File: src/rtl/ifu_pkg.sv
// Shared types and constants for the instruction fetch unit.
// No logic here; imported by ifu_fetch and ifu_byte_queue.
package ifu_pkg;

    localparam int ADDR_W        = 32;
    localparam int BYTE_W        = 8;
    localparam int IFU_DEPTH_DEF = 6;

    typedef enum logic [1:0] {
        IFU_IDLE   = 2'd0,
        IFU_STREAM = 2'd1,
        IFU_FULL   = 2'd2
    } ifu_state_t;

endpackage

File: src/rtl/ifu_byte_queue.sv
// Shift queue of fetched bytes: byte 0 is always the oldest entry.
// Latency: push/pop take effect at the next edge; caller must not push when full or over-pop.
module ifu_byte_queue
    import ifu_pkg::*;
#(
    parameter int DEPTH = IFU_DEPTH_DEF,
    parameter int CNT_W = 4
) (
    input  logic              clk_i,
    input  logic              rst_ni,
    input  logic              flush_i,
    input  logic              push_i,
    input  logic [BYTE_W-1:0] push_dat_i,
    input  logic              pop1_i,
    input  logic              pop2_i,
    output logic [BYTE_W-1:0] byte0_o,
    output logic [BYTE_W-1:0] byte1_o,
    output logic [CNT_W-1:0]  count_o
);

    logic [BYTE_W-1:0] q_q   [DEPTH];
    logic [BYTE_W-1:0] q_d   [DEPTH];
    logic [BYTE_W-1:0] ext   [DEPTH+2];
    logic [CNT_W-1:0]  count_q;
    logic [CNT_W-1:0]  count_d;
    logic [CNT_W-1:0]  pop_w;
    logic [CNT_W-1:0]  tail;
    logic [1:0]        pop_n;

    // Two zero pad slots let the shift read past the tail without range checks.
    always_comb begin
        pop_n   = {pop2_i, pop1_i & ~pop2_i};
        pop_w   = {{(CNT_W-2){1'b0}}, pop_n};
        tail    = count_q - pop_w;
        count_d = count_q - pop_w + {{(CNT_W-1){1'b0}}, push_i};
        for (int i = 0; i < DEPTH; i++) begin
            ext[i] = q_q[i];
        end
        ext[DEPTH]   = '0;
        ext[DEPTH+1] = '0;
        for (int i = 0; i < DEPTH; i++) begin
            q_d[i] = ext[i + int'(pop_n)];
            if (push_i && (CNT_W'(i) == tail)) begin
                q_d[i] = push_dat_i;
            end
        end
        if (flush_i) begin
            count_d = '0;
            for (int i = 0; i < DEPTH; i++) begin
                q_d[i] = '0;
            end
        end
    end

    always_ff @(posedge clk_i or negedge rst_ni) begin
        if (!rst_ni) begin
            count_q <= '0;
            for (int i = 0; i < DEPTH; i++) begin
                q_q[i] <= '0;
            end
        end else begin
            count_q <= count_d;
            for (int i = 0; i < DEPTH; i++) begin
                q_q[i] <= q_d[i];
            end
        end
    end

    assign byte0_o = q_q[0];
    assign byte1_o = q_q[1];
    assign count_o = count_q;

endmodule

File: src/rtl/ifu_fetch.sv
// Instruction fetch: prefetches bytes into a queue and presents MBR1/MBR2 (IFU_SIGN_EXT_EN adds mbr1_sx/mbr2_sx).
// Latency: request cycle N -> MBR1 in N+1; Fetch stalls while the queue is full, pc_load flushes.
module ifu_fetch
    import ifu_pkg::*;
#(
    parameter int DEPTH = IFU_DEPTH_DEF
) (
    input  logic              clk_ifu,
    input  logic              reset_ifu_n,
    input  logic              ifu_en,
    input  logic              pc_load,
    input  logic [ADDR_W-1:0] pc_new,
    input  logic              consume1,
    input  logic              consume2,
    output logic [ADDR_W-1:0] PC_M,
    output logic              Fetch,
    input  logic [BYTE_W-1:0] out_MBR,
    output logic [BYTE_W-1:0] MBR1,
    output logic [15:0]       MBR2,
    output logic              mbr1_valid,
    output logic              mbr2_valid,
    output logic [ADDR_W-1:0] pc_ifu,
    output logic              ifu_err
`ifdef IFU_SIGN_EXT_EN
    ,
    output logic [31:0]       mbr1_sx,
    output logic [31:0]       mbr2_sx
`endif
);

    localparam logic [3:0] DEPTH_C = 4'(DEPTH);

    ifu_state_t        state_q, state_d;
    logic [ADDR_W-1:0] fetch_addr_q, fetch_addr_d;
    logic [ADDR_W-1:0] pc_head_q, pc_head_d;
    logic              err_q, err_d;

    logic [3:0]        q_count;
    logic [3:0]        cnt_next;
    logic [BYTE_W-1:0] q_byte0, q_byte1;
    logic              want1, want2, ok1, ok2, underflow;
    logic              pop1, pop2;

    assign Fetch = (state_q == IFU_STREAM) && (q_count < DEPTH_C) && !pc_load;
    assign PC_M  = fetch_addr_q;

    // consume1+consume2 together behave as consume2 but still flag an error.
    always_comb begin
        want2     = consume2;
        want1     = consume1 && !consume2;
        ok2       = want2 && (q_count >= 4'd2);
        ok1       = want1 && (q_count != 4'd0);
        underflow = (want2 && !ok2) || (want1 && !ok1) || (consume1 && consume2);
        pop2      = ok2 && !pc_load;
        pop1      = ok1 && !pc_load;
        err_d     = err_q | (underflow && !pc_load);
        if (pc_load) begin
            cnt_next     = 4'd0;
            pc_head_d    = pc_new;
            fetch_addr_d = pc_new;
        end else begin
            cnt_next     = q_count + {3'b0, Fetch} - {2'b0, pop2, pop1};
            pc_head_d    = pc_head_q + {{(ADDR_W-2){1'b0}}, pop2, pop1};
            fetch_addr_d = Fetch ? fetch_addr_q + 32'd1 : fetch_addr_q;
        end
    end

    always_comb begin
        state_d = state_q;
        case (state_q)
            IFU_IDLE: begin
                if (ifu_en) state_d = IFU_STREAM;
            end
            IFU_STREAM: begin
                if (!ifu_en)                  state_d = IFU_IDLE;
                else if (cnt_next == DEPTH_C) state_d = IFU_FULL;
            end
            IFU_FULL: begin
                if (!ifu_en)                 state_d = IFU_IDLE;
                else if (cnt_next < DEPTH_C) state_d = IFU_STREAM;
            end
            default: state_d = IFU_IDLE;
        endcase
    end

    always_ff @(posedge clk_ifu or negedge reset_ifu_n) begin
        if (!reset_ifu_n) begin
            state_q      <= IFU_IDLE;
            fetch_addr_q <= '0;
            pc_head_q    <= '0;
            err_q        <= 1'b0;
        end else begin
            state_q      <= state_d;
            fetch_addr_q <= fetch_addr_d;
            pc_head_q    <= pc_head_d;
            err_q        <= err_d;
        end
    end

    ifu_byte_queue #(
        .DEPTH (DEPTH),
        .CNT_W (4)
    ) u_queue (
        .clk_i      (clk_ifu),
        .rst_ni     (reset_ifu_n),
        .flush_i    (pc_load),
        .push_i     (Fetch),
        .push_dat_i (out_MBR),
        .pop1_i     (pop1),
        .pop2_i     (pop2),
        .byte0_o    (q_byte0),
        .byte1_o    (q_byte1),
        .count_o    (q_count)
    );

    assign mbr1_valid = (q_count >= 4'd1);
    assign mbr2_valid = (q_count >= 4'd2);
    assign MBR1       = mbr1_valid ? q_byte0 : '0;
    assign MBR2       = mbr2_valid ? {q_byte0, q_byte1} : '0;
    assign pc_ifu     = pc_head_q;
    assign ifu_err    = err_q;

`ifdef IFU_SIGN_EXT_EN
    assign mbr1_sx = {{24{MBR1[7]}}, MBR1};
    assign mbr2_sx = {{16{MBR2[15]}}, MBR2};
`endif

endmodule

File: config.mk
export PLATFORM = asap7
export DESIGN_NAME = ifu_fetch
export DESIGN_NICKNAME = d
export VERILOG_FILES = /design/src/rtl/ifu_pkg.sv /design/src/rtl/ifu_byte_queue.sv /design/src/rtl/ifu_fetch.sv
export SDC_FILE = /design/constraint.sdc
export NUM_CORES = 1
export LEC_CHECK = 0
export BUFFER_PORTS_ARGS = -buffer_cell BUFx2_ASAP7_75t_R
export CAP_MARGIN = 15
export CORE_UTILIZATION = 35
export CORNER = TC
export DETAILED_ROUTE_END_ITERATION = 12
export PLACE_DENSITY = 0.62
export SLEW_MARGIN = 5
export SYNTH_ARGS = -nofsm -noshare
export SYNTH_HDL_FRONTEND = slang
export SYNTH_HIERARCHICAL = 1
export SYNTH_MINIMUM_KEEP_SIZE = 0
export SYNTH_SLANG_ARGS = --single-unit
File: constraint.sdc
# times in ps, capacitances in fF
create_clock -name clk_ifu -period 550 [get_ports clk_ifu]
set_input_delay 82.5 -clock clk_ifu [delete_from_list [all_inputs] [get_ports clk_ifu]]
set_output_delay 82.5 -clock clk_ifu [all_outputs]
set_load 10 [all_outputs]
# Yosys cells after proc, flatten, opt, wreduce, memory -nomap -nowiden
# Cells that the tools add are included.
# W data, S select, Z words.
dict set report op_classes {
  muxes 38
  n_reduce_logical 28
  n_bitwise 9
  multipliers 0
  div 0
  add_sub_neg 11
  n_eq_ne 11
  magnitude_cmp 10
  n_shift 0
}
# op n
set ops {}
lappend ops {{$ge A32 B4 Y1 const B} 6}
lappend ops {{$not A32 Y32} 5}
lappend ops {{$mux W8} 19}
lappend ops {{$bmux W8 S3} 6}
lappend ops {{$mux W32} 3}
lappend ops {{$mux W48} 1}
lappend ops {{$add A32 B1 Y32 const B} 1}
lappend ops {{$add A32 B2 Y32} 1}
lappend ops {{$not A2 Y32} 1}
lappend ops {{$logic_and A1 B1 Y1} 17}
lappend ops {{$mux W16} 1}
lappend ops {{$mux W2} 5}
lappend ops {{$add A3 B2 Y4 const A} 2}
lappend ops {{$add A4 B1 Y4} 2}
lappend ops {{$eq A2 B4 Y1 const A} 2}
lappend ops {{$eq A3 B4 Y1 const A} 2}
lappend ops {{$lt A4 B3 Y1 const B} 2}
lappend ops {{$mux W4} 2}
lappend ops {{$sub A4 B2 Y4} 2}
lappend ops {{$add A2 B2 Y3 const A} 2}
lappend ops {{$pmux W2 S3} 1}
lappend ops {{$eq A1 B4 Y1 const A} 1}
lappend ops {{$eq A4 B3 Y1 const B} 1}
lappend ops {{$ge A4 B1 Y1 const B} 1}
lappend ops {{other kinds (17)} 21}
dict set report word_totals {
  out_inout_bits 92
  rom_bits 0
  regBits 119
  ram_bits 0
  latch_bits 0
  inputBits 46
  n_memories 0
}

# Depth between registers and ports, before layout
# Gate-level depths: netlist (run 1).
dict set report logic_depth {
  ltp_word 12
  ltp_mapped 17
  ltp_nobuf 12
}

# By module
# Netlist (run 1), hierarchy kept.
# module cells_each area_each_um2 n_inst seq_area_each_um2
set modules_own_cells {}
lappend modules_own_cells {ifu_fetch 466 63.058 1 25.398}
lappend modules_own_cells {ifu_byte_queue 383 50.666 1 19.712}

# Worst setup path after synthesis (run 1)
# No wires, ideal clock.
dict set report synth_path {
  kind {register -> register}
  from {reg u_queue.count_q[1] (netlist: u_queue/count_o[1])}
  to {reg u_queue.q_q (netlist bit u_queue/ext[32])}
  synth_period_minus_slack_ps 659.1
  stages_incl_launch_ff 17
  n_path_buf 5
  arrival_ps 639.0
  setup_slack_ps -109.1
  path_cell_list {DFFASRHQNx1 -> INVx1 -> NOR3x1 -> NAND2x1 -> AND3x1 -> BUFx2 -> INVx2 -> BUFx3 -> BUFx2 -> OR3x1 -> FAx1 -> INVx1 -> BUFx2 -> AND4x1 -> BUFx3 -> AO221x1 -> OA211x2}
}
# element line_no
set synth_rtl {}
lappend synth_rtl {{start, declared} ifu_byte_queue.sv:24} ;# logic [CNT_W-1:0] count_q;
lappend synth_rtl {{start signal, assigned} ifu_byte_queue.sv:62} ;# count_q <= count_d;
lappend synth_rtl {{end signal, assigned by index} ifu_byte_queue.sv:64} ;# q_q[i] <= q_d[i];
lappend synth_rtl {{end, declared} ifu_byte_queue.sv:21} ;# logic [BYTE_W-1:0] q_q [DEPTH];

==> results of run 1 <==
flip-flops by register name, indices dropped and copies added, names as in the netlist:
register and count:
pc_ifu 32, u_queue/byte1_o 8, u_queue/byte0_o 8, u_queue/count_o 4, PC_M 32, state_q 2
ifu_err 1, u_queue/ext 32
cell usage in the layout (no fill, tap or decap), types with 9 or more instances in the layout:
cell type    netlist  routed
BUFx3              3      18
INVx1            123     121
AO21x1            78      78
DFFASRHQNx1      119     119
AO221x1           26      26
BUFx2             57     137
TIEHIx1            2     119
OR4x1             27      27
OAI21x1           20      20
NOR2x1            27      26
NAND2x1           47      44
BUFx10             0      18
OA211x2           75      75
OR3x1             43      43
OR5x1             10       9
AND3x1            18      18
OR2x2             13      12
AND2x2            69      69
XNOR2x2           52      52
metrics by stage:
stage	utilization (%)	setup slack (ps)
after floorplan	-	-37.2
after global placement	40.4	18.5
after detailed placement	40.4	17.9
after CTS	42.3	12.7
after global routing	42.3	4.34
final	42.3	27.7
worst paths after layout:
kind / from / cells past startpoint / endpoint / slack, ps
min reg2reg: ifu_err / 2 / ifu_err / 68
min: reset_ifu_n / 1 / pc_ifu[13] / 17
max reg2reg: u_queue/count_o[1] / 10 / u_queue/ext[28] / 28
min in group clk_ifu: ifu_en / 3 / state_q[1] / 17
max in group asynchronous: reset_ifu_n / 2 / pc_ifu[22] / 388
max: u_queue/count_o[1] / 10 / u_queue/ext[28] / 28
logic make-up after synthesis:
kind of cell | count (synthesis) | share of synthesized area (%)
AND/OR/NAND/NOR | 262 | 21.1
AO/OA/AOI/OAI | 211 | 20.3
other | 2 | 0.0769
adder cells (fa/ha/maj) | 4 | 0.654
flip-flops | 119 | 39.7
XOR/XNOR | 62 | 8.82
buffers and inverters | 189 | 9.44
what timing repair did:
action                                  in CTS  in global routing
endpoints found under the setup margin       0                 22
gates resized for setup                      0                  3
endpoints found under the hold margin        0                  0
worst max-delay path, stage by stage (launching register included):
cell	delay, ps
DFFASRHQNx1	73
INVx2	32
NOR3x1	31
NAND2x2	21
AND3x1	41
BUFx4	75
AO21x1	41
AO21x1	30
AO21x1	53
AOI211x1	56
AO21x1	41
per-layer routing:
| layer | share of wire, % | up-vias | track usage (%) |
|---|---|---|---|
| M4 | 9.2 | 97 | 1.92 |
| M5 | 3.5 | 0 | 2.51 |
| M6 | 0 | 0 | 0 |
| M1 | - | 3188 | - |
| M2 | 41 | 4852 | 19.5 |
| M7 | 0 | - | 0 |
| M3 | 47 | 593 | 15.0 |
power groups by stage:
stage | Sequential, W | Clock [W] | Combinational, W
global route | 0.000285 | 0.000300 | 0.000626
finish | 0.000282 | 0.000290 | 0.000600
detailed placement | 0.000287 | 0 | 0.000599
CTS | 0.000283 | 0.000292 | 0.000601
global placement | 0.000287 | 0 | 0.000598
floorplan | 0.000282 | 0 | 0.000524
cell type report:
type	instances	area [sq um]	area share [%]
multi-input cells	539	58.1	42.9
flip-flops and latches	119	45.1	33.3
repair buffers	156	11.7	8.66
inverters	125	5.53	4.08
tie cells	119	5.21	3.84
clock buffers	20	3.85	2.84
well taps	132	3.85	2.84
clock inverters	12	2.16	1.59
==> metrics.txt, run 1 <==
Clock Skews 6.57 ps; vias in the first global route 7912; outcome finished, final reports clean; fmax 1.91 GHz; critical path class flip-flop to flip-flop; fin crit share 95.0%; RSZ-0062 raised after global routing false; Clock Pin Slew Worst Setup and Hold Paths 18 ps; row count 66; VDD IR max 3.44 mV; Max Buffers Root-to-Sink 2; Yosys top cell area share 39.7%; Placement Cell Area 129 sq um; Hold WS 17.5 ps; total core area 320 sq um; wl on M2 1080 um; Unique masters post-synth 35; clock sink count 119; input/output buffers 137; GPL Wtd Cong 0.542; Finished Cell Area 136 sq um; DR vias 8730; DR vias/cell 7.14; htree depth 4; largest net degree at the start of global routing 70; routed wl M3 1240 um; placed cell count 1190; die width 20.0 um; Slew @ Worst Pin 254 ps; Starting Density 35.5%; async set-reset flop share out of synthesis 100%; most frequent cell after synthesis INVx1; worst hold path type input pin to asynchronous set/reset pin; worst-skew pair later-pin latency 86 ps; CTS root buffer BUFx4; drt first pass iters 4; post-layout minimum cycle time 522 ps; CTS Buf Count 17; DRT Wirelength 2660 um; Synth Instances 849; Pint 0.000646 W; Avg Cell Area, Syn 0.134 sq um; switching pwr 0.000527 W; Data arrival, critical path 598 ps; number of fill cells 1662; Final Power 0.00117 W; synthesized area 114 sq um; leading area contributor after synthesis DFFASRHQNx1; switching share of power 44.9%; Worst Path Required 626 ps; number of non-filler instances in the completed layout 1222; Seq cells post-synth 119; gr ovfl total 0; HPWL Detailed 1910 um; max-slew violation count 0; Inserted Diodes 0; initial DRC count 270; leak pwr 100 nW; Clock power frac 24.7%; Power Density 8650 nW/um^2; DR WL M4 244 um; Rel. slew slack 20.8%; register area share after synthesis 39.7%; Crit Path Max Fanout 69; Routed Antenna Nets 0; GRT Overall Usage 7.94%; first-pass GRT wire length 4110 um; Die ar. 401 sq um; Seq pwr share 24.1%; commonest cells in the synthesized netlist INVx1 (123), DFFASRHQNx1 (119), AO21x1 (78); CP Capture Type flip-flop; IO Pins 138; # hold bufs at CTS 0; CTS tree done; Die Y 20.0 um; top_reg_cell synth DFFASRHQNx1; Yosys warning total 33; dominant cells by area after synthesis DFFASRHQNx1 (40%), OA211x2 (7.7%), XNOR2x2 (7.3%); Area Overhead vs Synth 19.2%; maxcap violations 0; post-CTS setup buffers 0; WL per Instance 2.18 um; final hold vios 0; total negative slack 0 ps; # DRC 0; Setup crit start kind flip-flop; layout cell share with drive strength beyond 1 38.5%; nets 1126; final setup vio count 0; Combinational Power Share 51.2%
Note: power is estimated with default switching activity, not from simulation.
==> inputs of run 2 (changes only) <==
==> constraint.sdc (replaced) <==
# times in ps, capacitances in fF
create_clock -name clk_ifu -period 550 [get_ports clk_ifu]
set_input_delay 27.5 -clock clk_ifu [delete_from_list [all_inputs] [get_ports clk_ifu]]
set_output_delay 27.5 -clock clk_ifu [all_outputs]
set_load 10 [all_outputs]
==> run 2 against run 1 <==
Effect of this change: sequential share of layout area is 1.5 points lower; non-clock buffer count grew 100; clock power shrank 3%; final area up 4.7%; hold slack lost 13 ps; worst setup slack got worse by 7.3 ps; register-to-register slack got worse by 7 ps; fmax down 1.4%; clock-buffer cell count stayed put.
==> metrics.txt, run 2 (synthesized netlist as in run 1, its figures left out) <==
CTS Buf Count 17; RSZ-0062 raised after global routing false; Data arrival, critical path 592 ps; fin util 44.3%; GRT Overall Usage 8.24%; Reg area 45.1 sq um; post-layout minimum cycle time 530 ps; Crit Path Max Fanout 32; layout cell share with drive strength beyond 1 43.7%; CTS tree done; Power Density 8310 nW/um^2; fin crit share 96.3%; commonest cells after routing, fill and taps aside BUFx2 (238), INVx1 (121), DFFASRHQNx1 (119), TIEHIx1 (119), AO21x1 (78); htree depth 4; post-CTS setup buffers 0; WL per Instance 2.07 um; Worst Path Required 613 ps; Clock Pin Slew Worst Setup and Hold Paths 15 ps; final hold vios 0; IO Pins 138; # DRC 0; Top Family by Delay on Critical Path simple AND/OR/NAND/NOR gates; CTS root buffer BUFx4; Final Power 0.00118 W; number of buffers and inverters on the critical path 4; VDD IR max 3.49 mV; maxcap violations 0; worst hold path type input pin to flip-flop; CP Capture Type flip-flop; Slew @ Worst Pin 259 ps; Max Buffers Root-to-Sink 2; slowest stage delay, CP 74 ps; Routed Antenna Nets 0; GPL Wtd Cong 0.551; row count 66; initial DRC count 253; r2r setup slk 20 ps; Rel. slew slack 19.2%; number of fill cells 1715; outcome finished, final reports clean; Multi-input gate area 58.1 sq um; Die ar. 401 sq um; critical path class flip-flop to flip-flop; Finished Cell Area 142 sq um; drt first pass iters 4; Slowest-stage cell, CP DFFASRHQNx1; Placement Cell Area 129 sq um; placed cell count 1188; CP Cell Sequence INVx2, NOR3x1, INVx1, AND3x1, BUFx3, INVx1, FAx1, XOR2x2, AND2x4, OA211x2, NAND2x2, OA211x2; leak pwr 107 nW; number of non-filler instances in the completed layout 1322; cell count of the worst reg-to-reg path 12; DRT Wirelength 2740 um; worst-skew pair later-pin latency 86 ps; first-pass GRT wire length 4240 um; HPWL Detailed 1900 um; fmax 1.89 GHz; Clock Skews 6.33 ps; final setup vio count 0; Inserted Diodes 0; total core area 320 sq um; largest net degree at the start of global routing 70; clock sink count 119; gr ovfl total 0; vias in the first global route 8345; nets 1226; DR vias 9112; commonest non-fill, non-tap cell in the layout BUFx2; max-slew violation count 0; Area Overhead vs Synth 24.8%; Die Y 20.0 um; critical path depth 12; input/output buffers 137; DR vias/cell 6.89; Hold Crit Depth 5; die width 20.0 um; Setup crit start kind flip-flop; Hold WS 4.42 ps; Starting Density 35.5%
[run 2: report_power, final]
| part | leakage, nW | total [W] | switching [W] | internal (W) |
|---|---|---|---|---|
| logic | 80.7 | 0.000615 | 0.000365 | 0.000250 |
| clock network | 7.28 | 0.000282 | 0.000121 | 0.000161 |
| registers | 19.1 | 0.000283 | 0.0000351 | 0.000248 |
| total | 107 | 0.00118 | 0.000521 | 0.000658 |
[run 2: worst paths after layout]
check                                           to          startpoint
min in group asynchronous                pc_ifu[8]         reset_ifu_n
max in group asynchronous                 PC_M[28]         reset_ifu_n
worst min register to register             ifu_err             ifu_err
worst max-delay path            u_queue/byte0_o[5]  u_queue/count_o[1]
worst max register to register  u_queue/byte0_o[5]  u_queue/count_o[1]
worst min-delay path                    pc_ifu[26]          pc_new[26]
[run 2: per-stage QoR]
stage	worst slack [ps]	TNS [ps]
6_report	20.4	0
5_1_grt	0.607	0
4_1_cts	8.52	0
3_5_place_dp	15.1	0
3_3_place_gp	20.4	0
2_1_floorplan	-37.2	-634
[run 2: timing repair]
item / in CTS / in global routing
endpoints found under the setup margin: 0 / 29
hold buffers: 98 / 4
gates resized for setup: 0 / 4
hold endpoints to repair: 181 / 8
[run 2: cell type report]
cell class              count  area share, %
repair buffers            256           13.4
well taps                 132           2.71
multi-input cells         539           41.0
inverters                 125           3.89
tie cells                 119           3.67
clock inverters            12          0.781
flip-flops and latches    119           31.8
clock buffers              20           2.80
[run 2: tightest hold or removal path, cell delays in order]
cell and delay (ps):
BUFx2 15, BUFx2 17, BUFx2 17, NAND2x1 16, OAI21x1 10
[run 2: layer usage]
metal  part of all wire, %  track usage (%)  up-vias  wire length (um)
M5                     3.5             2.54        0                97
M6                       0                0        0                 0
M2                      41             19.9     5076              1110
M7                       0                0        -                 0
M1                       -                -     3386                 -
M3                      48             15.8      544              1300
M4                     8.3             2.06      106               226
==> inputs of run 3 (changes only) <==
CORE_UTILIZATION = 60   (was 35)
PLACE_DENSITY = 0.9   (was 0.62)
clock period = 630 ps   (was 550 ps; I/O delays follow)
==> run 3 against run 2 <==
Effect of this change: the flow now finishes with violations (hold timing, slew limit); clock-buffer cell count increased by 8; clock power decreased by 9.9%; final area decreased by 2.7%; sequential power decreased by 13%; fmax decreased by 11%; total power decreased by 13%; register-to-register slack improved by 15 ps; largest cell class unchanged; highest routed layer unchanged.
==> metrics.txt, run 3 (synthesized netlist as in run 1, its figures left out) <==
RSZ-0062 raised after global routing false; # DRC 0; WL per Instance 2.03 um; post-layout minimum cycle time 594 ps; Clock Pin Slew Worst Setup and Hold Paths 16 ps; final hold vios 13; maxcap violations 0; gr ovfl total 0; vias in the first global route 8318; Area Overhead vs Synth 21.4%; wl on M2 807 um; number of buffers and inverters on the critical path 2; CP Cell Sequence INVx2, NOR3x1, NAND2x2, AND3x1, NAND2x1, FAx1, INVx1, OR5x1, OR5x1, OR5x1, XNOR2x1, OAI21x1; commonest non-fill, non-tap cell in the layout BUFx2; VDD IR max 2.43 mV; clock sink count 119; fmax 1.68 GHz; IO Pins 138; fin crit share 94.3%; Die ar. 249 sq um; HPWL Detailed 1700 um; DR WL M4 388 um; Max Buffers Root-to-Sink 2; Power Density 7410 nW/um^2; outcome finished with violations; Slowest-stage cell, CP OR5x1; Crit. Startpoint u_queue/count_o[1]; CTS root buffer BUFx4; Crit Path Max Fanout 17; htree depth 4; Slew @ Worst Pin 373 ps; CP Capture Type flip-flop; Data arrival, critical path 651 ps; post-CTS setup buffers 0; CP most frequent cell OR5x1; final setup vio count 0; # hold bufs at CTS 54; Top Family by Delay on Critical Path simple AND/OR/NAND/NOR gates; # resized after CTS 0; routed wl M3 1260 um; failing checks hold timing, slew limit; Setup crit start kind flip-flop; die width 15.8 um; DR vias 9151; Clock Skews 5.99 ps; commonest cells after routing, fill and taps aside BUFx2 (211), INVx1 (121), DFFASRHQNx1 (119), TIEHIx1 (119), AO21x1 (78); worst hold path type input pin to asynchronous set/reset pin; max-slew violation count 82; Hold WS -11.6 ps; Rel. slew slack -16.6%; DR vias/cell 7.31; Starting Density 61.4%; CTS Buf Count 17; top layer in use M5; GPL Wtd Cong 0.577; number of fill cells 798; first-pass GRT wire length 4020 um; largest net degree at the start of global routing 120; DRT Wirelength 2540 um; input/output buffers 137; worst-skew pair later-pin latency 84 ps; total negative slack 0 ps; initial DRC count 350; total core area 185 sq um; critical path class flip-flop to flip-flop; leak pwr 104 nW; Crit Reg-Reg Startpoint u_queue/count_o[1]; nets 1188; drt first pass iters 4; GRT Overall Usage 12.4%; Die Y 15.8 um; slowest stage delay, CP 101 ps; Inserted Diodes 0; Worst Path Required 686 ps; CTS tree done; Routed Antenna Nets 0; row count 50; layout cell share with drive strength beyond 1 41.5%
-- run 3: metal layers --
layer,up-vias,GRT usage [%]
M3,911,25.2
M5,0,3.35
M7,-,0
M2,4813,28.9
M6,0,0
M1,3314,-
M4,113,3.56
-- run 3: final timing paths --
check	endpoint	slack [ps]	depth (start not counted)
worst max-delay path	pc_ifu[29]	36	12
worst min-delay path	PC_M[9]	-12	4
worst max register to register	pc_ifu[29]	36	12
worst min register to register	ifu_err	68	2
max in group asynchronous	u_queue/ext[25]	504	4
min in group clk_ifu	pc_ifu[20]	4	4
-- run 3: final cells by class --
| class | instances | area [sq um] | share of cell area [%] |
|---|---|---|---|
| multi-input cells | 539 | 57.9 | 41.9 |
| flip-flops and latches | 119 | 45.1 | 32.7 |
| repair buffers | 218 | 16.1 | 11.7 |
| inverters | 125 | 5.53 | 4.00 |
| tie cells | 119 | 5.21 | 3.77 |
| clock buffers | 28 | 5.00 | 3.62 |
| well taps | 100 | 2.92 | 2.11 |
| clock inverters | 4 | 0.335 | 0.243 |
-- run 3: power by group --
group / internal, W / switching (W) / total (W)
registers: 0.000217 / 0.0000307 / 0.000247
clock network: 0.000162 / 0.0000927 / 0.000254
logic: 0.000208 / 0.000314 / 0.000522
total: 0.000586 / 0.000437 / 0.00102
-- run 3: worst reg2reg max path: cells and delay by family (launching register included) --
kind / cells / stage delay, ps
compound gates: 1 / 13
xor+xnor: 1 / 25
fa+ha+maj: 1 / 37
buf+inv: 2 / 55
flops: 1 / 73
simple gates: 7 / 365
-- run 3: through the flow --
stage / util (%) / area [sq um] / total power (W) / std cells / worst slack, ps
after floorplan: - / 119 / 0.000699 / 966 / 12.5
after global placement: 68.9 / 128 / 0.000751 / 1149 / 62.9
after detailed placement: 68.9 / 128 / 0.000756 / 1149 / 54.5
after CTS: 73.9 / 137 / 0.00102 / 1235 / 44.8
after global routing: 74.6 / 138 / 0.00105 / 1252 / 18.9
final: 74.6 / 138 / 0.00102 / 1252 / 35.6
